[config.mk]
export PLATFORM = ihp-sg13g2
export DESIGN_NAME = i2c_shift_register_param
export DESIGN_NICKNAME = d
export VERILOG_FILES = /design/src/rtl/i2c_shift_register_param.sv
export SDC_FILE = /design/constraint.sdc
export NUM_CORES = 1
export LEC_CHECK = 0
export BUFFER_PORTS_ARGS = -buffer_cell sg13g2_buf_2
export CAP_MARGIN = 20
export CORE_AREA = 18 18 81 84
export CTS_CLUSTER_SIZE = 8
export DETAILED_ROUTE_END_ITERATION = 8
export DIE_AREA = 0 0 99 102
export GPL_TIMING_DRIVEN = 0
export PLACE_DENSITY = 0.58
export SYNTH_ARGS = -nofsm -noshare
export SYNTH_HDL_FRONTEND = slang
export SYNTH_SLANG_ARGS = --single-unit
[constraint.sdc]
create_clock -name CLOCK -period 0.84 [get_ports CLOCK]
set_input_delay 0.21 -clock CLOCK [delete_from_list [all_inputs] [get_ports CLOCK]]
set_output_delay 0.21 -clock CLOCK [all_outputs]
set_load 0.02 [all_outputs]
[src/rtl/i2c_shift_register_param.sv]
// rtl/i2c_shift_register_param.sv - parametrised I2C frame shift register (optional macro I2C_SR_SHADOW_EN)
module i2c_shift_register_param #(
  parameter int WIDTH     = 8,
  parameter bit MSB_FIRST = 1'b1,
  localparam int CW       = (WIDTH > 2) ? $clog2(WIDTH) : 1
) (
  input  logic             CLOCK,
  input  logic             Reset,
  input  logic             WriteLoad,
  input  logic [WIDTH-1:0] SentData,
  input  logic             ShiftIn,
  input  logic             ShiftorHold,
  output logic             ShiftOut,
  output logic [WIDTH-1:0] ReceivedData,
  output logic [CW-1:0]    BitCount,
  output logic             ByteDone
);

  localparam logic [CW-1:0] LastCount = CW'(WIDTH - 1);

  logic [WIDTH-1:0] sr;
  logic [WIDTH-1:0] srShifted;
  logic             shiftNow;
  logic             lastBit;

  // Value the register takes if this cycle shifts, in the configured bit order
  always_comb begin
    srShifted = sr;
    if (MSB_FIRST) begin
      srShifted = {sr[WIDTH-2:0], ShiftIn};
    end else begin
      srShifted = {ShiftIn, sr[WIDTH-1:1]};
    end
  end

  // A load takes precedence, so a shift only happens when WriteLoad is low
  assign shiftNow = ShiftorHold && !WriteLoad;
  assign lastBit  = (BitCount == LastCount);

  // Output end of the register drives SDA
  assign ShiftOut = MSB_FIRST ? sr[WIDTH-1] : sr[0];

  // Frame register, bit counter and frame-done strobe
  always_ff @(posedge CLOCK or posedge Reset) begin
    if (Reset) begin
      sr       <= '0;
      BitCount <= '0;
      ByteDone <= 1'b0;
    end else if (WriteLoad) begin
      sr       <= SentData;
      BitCount <= '0;
      ByteDone <= 1'b0;
    end else if (ShiftorHold) begin
      sr <= srShifted;
      if (lastBit) begin
        BitCount <= '0;
        ByteDone <= 1'b1;
      end else begin
        BitCount <= BitCount + CW'(1);
        ByteDone <= 1'b0;
      end
    end else begin
      ByteDone <= 1'b0;
    end
  end

`ifdef I2C_SR_SHADOW_EN
  logic [WIDTH-1:0] rxShadow;

  // Capture the completed frame on the same edge that raises ByteDone
  always_ff @(posedge CLOCK or posedge Reset) begin
    if (Reset) begin
      rxShadow <= '0;
    end else if (shiftNow && lastBit) begin
      rxShadow <= srShifted;
    end
  end

  assign ReceivedData = rxShadow;
`else
  logic unusedShift;
  assign unusedShift  = shiftNow;
  assign ReceivedData = sr;
`endif

endmodule
==> results of run 1 <==
[metrics by stage]
stage	hold slack [ns]	utilization (%)	area (um2)
after global placement	0.291	31.5	1260
final	0.185	33.3	1340
after floorplan	0.306	-	1060
after CTS	0.184	33.3	1340
after detailed placement	0.299	32.6	1310
after global routing	0.174	33.3	1340
[placed cells by master, fill, tap and decap left out, types with 2 or more instances in the layout]
cell / count
a21oi_1: 8
buf_1: 8
buf_2: 27
dfrbpq_1: 12
inv_1: 2
nand2_1: 9
nor2_1: 3
nor2b_1: 8
o21ai_1: 8
xnor2_1: 2
[state kept, by name, indices dropped and copies added, names as in the netlist]
signal        flops
ByteDone          1
ReceivedData      8
BitCount          3
[cell families after synthesis]
| group | count (synthesis) | synth area share [%] |
|---|---|---|
| xor+xnor | 3 | 4.12 |
| compound gates | 16 | 13.7 |
| simple gates | 22 | 16.8 |
| buf+inv | 7 | 9.62 |
| flops | 12 | 55.7 |
[critical path, stage by stage]
cell and delay [ns]:
buf_16 0.05, buf_2 0.12, buf_8 0.10, buf_1 0.15, a21oi_1 0.10, o21ai_1 0.09
[what timing repair did]
item	4_1_cts	5_1_grt
resized for setup	1	0
hold endpoints to repair	0	0
endpoints found under the setup margin	5	0
[report_power, final]
group	internal, uW	switching [uW]
sequential	813	20.2
combinational	89.4	90.3
clock	71.8	120
[metal layers]
metal / wire (um) / vias to the layer above
Metal1: - / 268
Metal2: 1130 / 196
Metal3: 1020 / 0
Metal4: 0 / 0
Metal5: 0 / -
[worst min-delay path by stage]
stage                       startpoint  slack, ns  cells after the start                          end
2_1_floorplan              SentData[6]       0.31                      2  ReceivedData[6]$_DFFE_PP0P_
3_3_place_gp   BitCount[2]$_DFFE_PP0P_       0.29                      2           ByteDone$_DFF_PP0_
3_5_place_dp   BitCount[2]$_DFFE_PP0P_       0.30                      2           ByteDone$_DFF_PP0_
4_1_cts                      WriteLoad       0.18                      2      BitCount[0]$_DFFE_PP0P_
5_1_grt                    SentData[6]       0.17                      3  ReceivedData[6]$_DFFE_PP0P_
6_report                     WriteLoad       0.18                      2      BitCount[1]$_DFFE_PP0P_
[layout make-up]
cell class | count | area share [%]
inverter | 2 | 0.814
buffer | 5 | 6.78
multi-input combinational | 41 | 27.4
clock buffer | 3 | 2.04
sequential | 12 | 44.0
timing repair buffer | 29 | 19.0
==> metrics, run 1 <==
Area Growth Syn to Fin 26.6%; DRC 0; Rel. slew slack about nine tenths; Root Driver buf_2; CTS clock-pin slew for the worst setup and hold paths approximately 0.07 ns; FF+latch area 588 um2; synth warn 1; Post-Syn Nets 73; hold crit path type in -> reg; Post-synth top cells 12 x dfrbpq_1, 9 x nand2_1, 8 x a21oi_1, 8 x nor2b_1, 8 x o21ai_1; Crit. Startpoint ShiftorHold; Std-Cell Rows 17; area of the multi-input gates between 300 and 400 um2; CP Capture Type flip-flop; hold_buf cts 0; Tmin final just under 0.8 ns; RSZ-0062 raised after global routing false; routed len/inst 23.4 um; Post-Layout Cell Count approximately 90; most used routing layer Metal2; setup ws final 0.0574 ns; die height between 100 and 150 um; Core ar. approximately 4000 um2; initial antenna violation count 0; Initial Utilization a little over a quarter; vias in the first global route a little under 500; period utilization a little over 90%; synth unique cells 14; detailed-route via count ~460; Max VDD drop about 2.6 mV; max-fanout violation count 0; antenna cells 0; Power Total ~1200 uW; first-pass GRT wire length ~3400 um; count leader, synth dfrbpq_1; DR iter-0 viols 23; TNS Setup 0 ns; top-area cell type share of the netlist area ~56%; number of cells on the worst reg-to-reg path 3; die area 10,100 um2; leakage dissipation between 0.15 and 0.2 uW; Clk Latency, worst-skew pair 0.17 ns; CTS tree done; Netlist Area Pre-Place about 1100 um2; DRT Wirelength 2150 um; Final nets 107; Req. time, crit path about 0.9 ns; slew at the pin closest to its max-slew limit ~0.24 ns; Arrival @ worst endpoint just over 0.8 ns; clock buffer depth 2; r2r endpoint BitCount[2]$_DFFE_PP0P_; status finished clean; input/output buffers 23; grt ovf 0; sequential share of the synthesized area a little under three fifths; # setup viols final 0; H-tree levels 1; FF-to-FF Start BitCount[0]$_DFFE_PP0P_; Critical Path Fanout Max 8; average instance area after synthesis 17.6 um2; # Taps 0; pre-CTS setup slack -0.216 ns; clk_skew 0.00249 ns; Post-CTS Setup Bufs 0; Placed Cells 89; fmax about 1300 MHz; share of cells above drive strength 1 31.5%; CP Capture Point ReceivedData[4]$_DFFE_PP0P_; CP startpoint kind input port; worst reg2reg setup slack 0.19 ns; cell count after synthesis 60; WS Path Type in -> reg; Post-DP HPWL ~1800 um; Metal4 Resource Use GR 0%; fill count approximately 280; clock tree sinks 12; DR pass1 iterations 3; CTS Buf Count 3; ys flop type dfrbpq_1; final hold violations 0; Metal2 global-route usage under 10%; die outline width a little under 100 um; Vias/cell about 5.0; gp weighted congestion around 0.47; PwrDens 901 nW/um2; Area contributors post-synth dfrbpq_1 56%, a21oi_1 6.9%, nor2b_1 6.9%, o21ai_1 6.9%, nand2_1 6.2%; Metal3 Usage GRT about 5.6%; GRT Overall Usage under 10%; largest net degree at the start of global routing 9; Slew Limit Fails 0; MaxCap Viol Count 0; # IOs 26; Seq cells post-synth 12; post-synth top area cell dfrbpq_1; Post-DRT Antenna Nets 0
No activity file was read; power rests on OpenSTA's default activity.
==> run 2, diff against run 1 <==
--- a/config.mk
+++ b/config.mk
@@ -5,7 +5,7 @@
 export SDC_FILE = /design/constraint.sdc
 export NUM_CORES = 1
 export LEC_CHECK = 0
-export BUFFER_PORTS_ARGS = -buffer_cell sg13g2_buf_2
+export BUFFER_PORTS_ARGS = -buffer_cell sg13g2_buf_1
 export CAP_MARGIN = 20
 export CORE_AREA = 18 18 81 84
 export CTS_CLUSTER_SIZE = 8
@@ -13,6 +13,7 @@
 export DIE_AREA = 0 0 99 102
 export GPL_TIMING_DRIVEN = 0
 export PLACE_DENSITY = 0.58
+export RECOVER_POWER = 100
 export SYNTH_ARGS = -nofsm -noshare
 export SYNTH_HDL_FRONTEND = slang
 export SYNTH_SLANG_ARGS = --single-unit
==> run 2 against run 1 <==
  * First-iteration DRC count shrank 39%
  * Clock power shrank 3%
  * Sequential power is essentially flat
  * Fmax grew 1.5%
  * Hold slack gained 0.0027 ns
  * Power shrank 1.8%
  * Design area shrank 4.2%
  * Die area is the same
  * Cell count is the same
  * Clock skew grew 0.0071 ns
  * Largest cell class unchanged
  * Highest routed layer unchanged
==> metrics, run 2 (synthesis gave the netlist of run 1 again) <==
Critical Path Fanout Max 3; final hold violations 0; Area Growth Syn to Fin 21.3%; Power Total 1180 uW; # setup viols final 0; worst hold path cell count 3; P_sw around 230 uW; DRT Wirelength ~2200 um; die area around 10,000 um2; H-tree levels 1; antenna cells 0; Core Util, Final around a third; DR iter-0 viols 14; Max VDD drop ~3.8 mV; detailed-route via count 472; Tmin final 0.771 ns; FF-to-FF Start BitCount[0]$_DFFE_PP0P_; GRT Overall Usage 3.18%; Final nets 107; Comb pwr share between 10% and 20%; clk_skew between 0.009 and 0.01 ns; PwrDens between 900 and 1000 nW/um2; grt ovf 0; fill count between 200 and 300; leakage dissipation around 0.17 uW; Largest register FFs 8; commonest non-fill, non-tap cell in the layout buf_1; Arrival @ worst endpoint approximately 0.56 ns; clock tree sinks 12; Clock power frac between 15 and 20%; Initial Utilization a little over a quarter; die height 102 um; Switching Share between 10% and 20%; sequential group share of total power a little over two thirds; Post-DRT Antenna Nets 0; worst reg2reg setup slack approximately 0.19 ns; Clk Latency, worst-skew pair 0.17 ns; hold worst-path end ReceivedData[6]$_DFFE_PP0P_; internal power 957 uW; status finished clean; Slew Limit Fails 0; first-pass GRT wire length 3410 um; MaxCap Viol Count 0; worst-path cell chain buf_1 -> buf_1; clock buffer depth 2; die outline width ~99 um; # Taps 0; Core ar. ~4000 um2; period utilization 91.8%; Vias/cell 5.13; Std-Cell Rows 17; Post-CTS Setup Bufs 0; r2r endpoint BitCount[2]$_DFFE_PP0P_; CP startpoint kind flip-flop; share of cells above drive strength 1 ~6.5%; CP peak stage delay 0.21 ns; DRC 0; CTS clock-pin slew for the worst setup and hold paths 0.07 ns; CTS Buf Count 3; gp weighted congestion roughly 0.47; CP Capture Type output pin; Post-DP HPWL about 1800 um; vias in the first global route 526; Rel. slew slack about nine tenths; hold path start SentData[6]; routed len/inst 23.7 um; Root Driver buf_2; max-fanout violation count 0; most used cell, CP buf_1; # IOs 26; slowest stage cell, crit path dfrbpq_1; commonest cells after routing, fill and taps aside 31 x buf_1, 12 x dfrbpq_1, 9 x nand2_1; number of cells on the worst reg-to-reg path 3; Req. time, crit path between 0.6 and 0.7 ns; input/output buffers 23; largest net degree at the start of global routing 9; CTS tree done; slew at the pin closest to its max-slew limit roughly 0.23 ns; DR pass1 iterations 3; hold crit path type in -> reg; RSZ-0062 raised after global routing false; WS Path Type reg -> out; fmax ~1300 MHz; initial antenna violation count 0
## run 2: critical path, delay by kind of cell, from the launching register on
family / cells / cell delay (ns)
DFF: 1 / 0.21
buffers and inverters: 2 / 0.18
## run 2: worst max path at each step
stage / start / cells past startpoint / endpoint / slack [ns]
after floorplan: BitCount[0]$_DFFE_PP0P_ / 3 / BitCount[2]$_DFFE_PP0P_ / 0.19
after global placement: Reset / 2 / ReceivedData[5]$_DFFE_PP0P_ / 0.11
after detailed placement: ShiftorHold / 6 / ReceivedData[1]$_DFFE_PP0P_ / -0.22
after CTS: ShiftorHold / 6 / ReceivedData[1]$_DFFE_PP0P_ / 0.04
after global routing: ShiftorHold / 7 / ReceivedData[0]$_DFFE_PP0P_ / 0.01
final: ReceivedData[7]$_DFFE_PP0P_ / 2 / ReceivedData[7] / 0.07
## run 2: per-stage QoR
stage	TNS (ns)	cell area (um2)	hold WS [ns]	cells	worst slack, ns
final	0	1280	0.188	92	0.0689
after global routing	0	1280	0.179	92	0.0147
after CTS	0	1300	0.184	92	0.0361
after detailed placement	-1.47	1270	0.294	89	-0.220
after global placement	0	1220	0.290	83	0.106
after floorplan	0	1060	0.306	60	0.190
## run 2: layout make-up
cell class | instances | area [um2] | share of cell area (%)
inverter | 2 | 10.9 | 0.850
clock buffer | 3 | 27.2 | 2.12
multi-input combinational | 41 | 367 | 28.6
buffer | 5 | 74.4 | 5.81
timing repair buffer | 29 | 214 | 16.7
sequential | 12 | 588 | 45.9
## run 2: routing by layer
metal,wire [um],part of all wire [%],GRT usage (%)
Metal5,0,0,0
Metal4,0,0,0
Metal3,1030,47,5.31
Metal2,1160,53,7.62
## run 2: power by group through the flow
stage / sequential, uW / clock [uW] / combinational [uW]
floorplan: 870 / 0 / 83.3
global placement: 845 / 0 / 161
detailed placement: 848 / 0 / 170
CTS: 833 / 195 / 171
global route: 834 / 218 / 182
finish: 834 / 186 / 163
## run 2: what timing repair did
action,in CTS,in global routing
hold buffers,0,0
endpoints found under the setup margin,7,2
gates resized for setup,1,1
pin swaps,0,0
==> run 3, diff against run 2 <==
==> constraint.sdc (replaced) <==
create_clock -name CLOCK -period 0.84 [get_ports CLOCK]
set_input_delay 0.21 -clock CLOCK [delete_from_list [all_inputs] [get_ports CLOCK]]
set_output_delay 0.21 -clock CLOCK [all_outputs]
set_load 0.005 [all_outputs]
==> run 3 against run 2 <==
  * Combinational power is 14% lower
  * Via count stayed put
  * Core utilization is 0.41 points higher
  * Flip-flop and latch count stayed put
  * Critical endpoint is now ReceivedData[0]$_DFFE_PP0P_
==> metrics, run 3 (synthesis gave the netlist of run 1 again) <==
Post-Layout Cell Count 92; fmax about 1300 MHz; MaxCap Viol Count 0; first-pass GRT wire length between 3000 and 4000 um; CP Capture Type flip-flop; clock tree sinks 12; RSZ-0062 raised after global routing false; DR pass1 iterations 3; area of the multi-input gates 367 um2; Core ar. roughly 4000 um2; # IOs 26; Metal4 Wirelength 0 um; largest net degree at the start of global routing 9; commonest non-fill, non-tap cell in the layout buf_1; CP startpoint kind input port; # Taps 0; TNS Setup 0 ns; PwrDens about 890 nW/um2; WL Metal3 just over 1000 um; Tmin final 0.746 ns; Critical Path Fanout Max 8; status finished clean; die height ~100 um; Slew Limit Fails 0; Post-DRT Antenna Nets 0; share of cells above drive strength 1 roughly 7.6%; Max VDD drop approximately 3.7 mV; DRC 0; Post-DP HPWL around 1800 um; CTS clock-pin slew for the worst setup and hold paths roughly 0.07 ns; Largest register FFs 8; hold crit path type in -> reg; most used cell, CP buf_2; Initial Utilization around a quarter; routed len/inst approximately 24 um; slew at the pin closest to its max-slew limit roughly 0.23 ns; input/output buffers 23; Req. time, crit path a little under 0.9 ns; die area 10,100 um2; CP peak stage delay about 0.11 ns; Rel. slew slack around nine tenths; DR iter-0 viols 13; dpl cell area 1270 um2; Buf/Inv on CP 4; CTS Buf Count 3; vias in the first global route 526; initial antenna violation count 0; grt ovf 0; detailed-route via count between 400 and 500; gp weighted congestion approximately 0.47; antenna cells 0; Power Total roughly 1200 uW; DR top layer Metal3; slowest stage cell, crit path buf_2; Clk Latency, worst-skew pair roughly 0.17 ns; period utilization roughly nine tenths; die outline width just under 100 um; WHS 0.187 ns; max-fanout violation count 0; H-tree levels 1; DRT Wirelength 2180 um; clock buffer depth 2; Metal2 Routed Length approximately 1200 um; leakage dissipation roughly 0.17 uW; post-layout instance area 1300 um2; clk_skew between 0.009 and 0.01 ns; WS Path Type in -> reg; # setup viols final 0; Final nets 107; FF+latch area 588 um2; Arrival @ worst endpoint ~0.78 ns; Vias/cell 5.13; CTS tree done; worst-path cell chain buf_16 -> buf_2 -> buf_8 -> buf_2 -> nor2b_1 -> a21oi_1 -> o21ai_1; commonest cells after routing, fill and taps aside 30 x buf_1, 12 x dfrbpq_1, 9 x nand2_1; Root Driver buf_2; final hold violations 0; Area Growth Syn to Fin 22.9%; GRT Overall Usage under 10%; Placed Cells roughly 90; Std-Cell Rows 17; fill count between 200 and 300; Crit path max-delay family buffers and inverters
[run 3: cell types whose count changed in the layout (fill, tap and decap cells not counted)]
| cell | previous run | this run |
|---|---|---|
| buf_8 | 0 | 1 |
| buf_1 | 31 | 30 |
[run 3: what timing repair did]
| action | CTS | global route |
|---|---|---|
| setup buffers | 0 | 0 |
| hold buffers | 0 | 0 |
| setup endpoints to repair | 7 | 2 |
| gates cloned | 0 | 0 |
| gates resized for setup | 1 | 1 |
| pin swaps | 0 | 0 |
[run 3: worst reg2reg max path: cells and delay by family (launching register included)]
family | cells | stage delay [ns]
xor gates and xnor gates | 1 | 0.12
DFF | 1 | 0.23
and+or+nand+nor | 2 | 0.18
[run 3: layer usage]
metal   vias to the layer above  global-route usage, %
Metal1                      267                      -
Metal2                      205                   7.62
Metal3                        0                   5.31
Metal4                        0                      0
Metal5                        -                      0
[run 3: area by class of cell]
type                            instances  share of cell area, %
Clock buffer                            3                   2.10
Buffer                                  5                   6.99
Multi-Input combinational cell         41                   28.3
Sequential cell                        12                   45.3
Timing Repair Buffer                   29                   16.5
Inverter                                2                  0.839
[run 3: worst paths after layout]
| kind | slack [ns] | end | startpoint | depth (start not counted) |
|---|---|---|---|---|
| max | 0.09 | ReceivedData[0]$_DFFE_PP0P_ | ShiftorHold | 7 |
| min | 0.19 | ReceivedData[6]$_DFFE_PP0P_ | SentData[6] | 3 |
| max reg2reg | 0.19 | BitCount[2]$_DFFE_PP0P_ | BitCount[0]$_DFFE_PP0P_ | 3 |
| min reg2reg | 0.31 | ByteDone$_DFF_PP0_ | BitCount[2]$_DFFE_PP0P_ | 2 |
| max in group asynchronous | 0.32 | ReceivedData[1]$_DFFE_PP0P_ | Reset | 3 |
| min in group asynchronous | 0.39 | ReceivedData[7]$_DFFE_PP0P_ | Reset | 3 |
[run 3: metrics by stage]
stage | setup slack (ns) | utilization [%]
3_3_place_gp | 0.106 | 30.5
6_report | 0.0944 | 32.4
3_5_place_dp | -0.220 | 31.6
5_1_grt | 0.0372 | 32.4
4_1_cts | 0.0361 | 32.3
2_1_floorplan | 0.199 | -
[run 3: power by group]
part           internal [uW]  switching [uW]
clock                   71.6             114
combinational           74.8            65.3
sequential               814            19.9
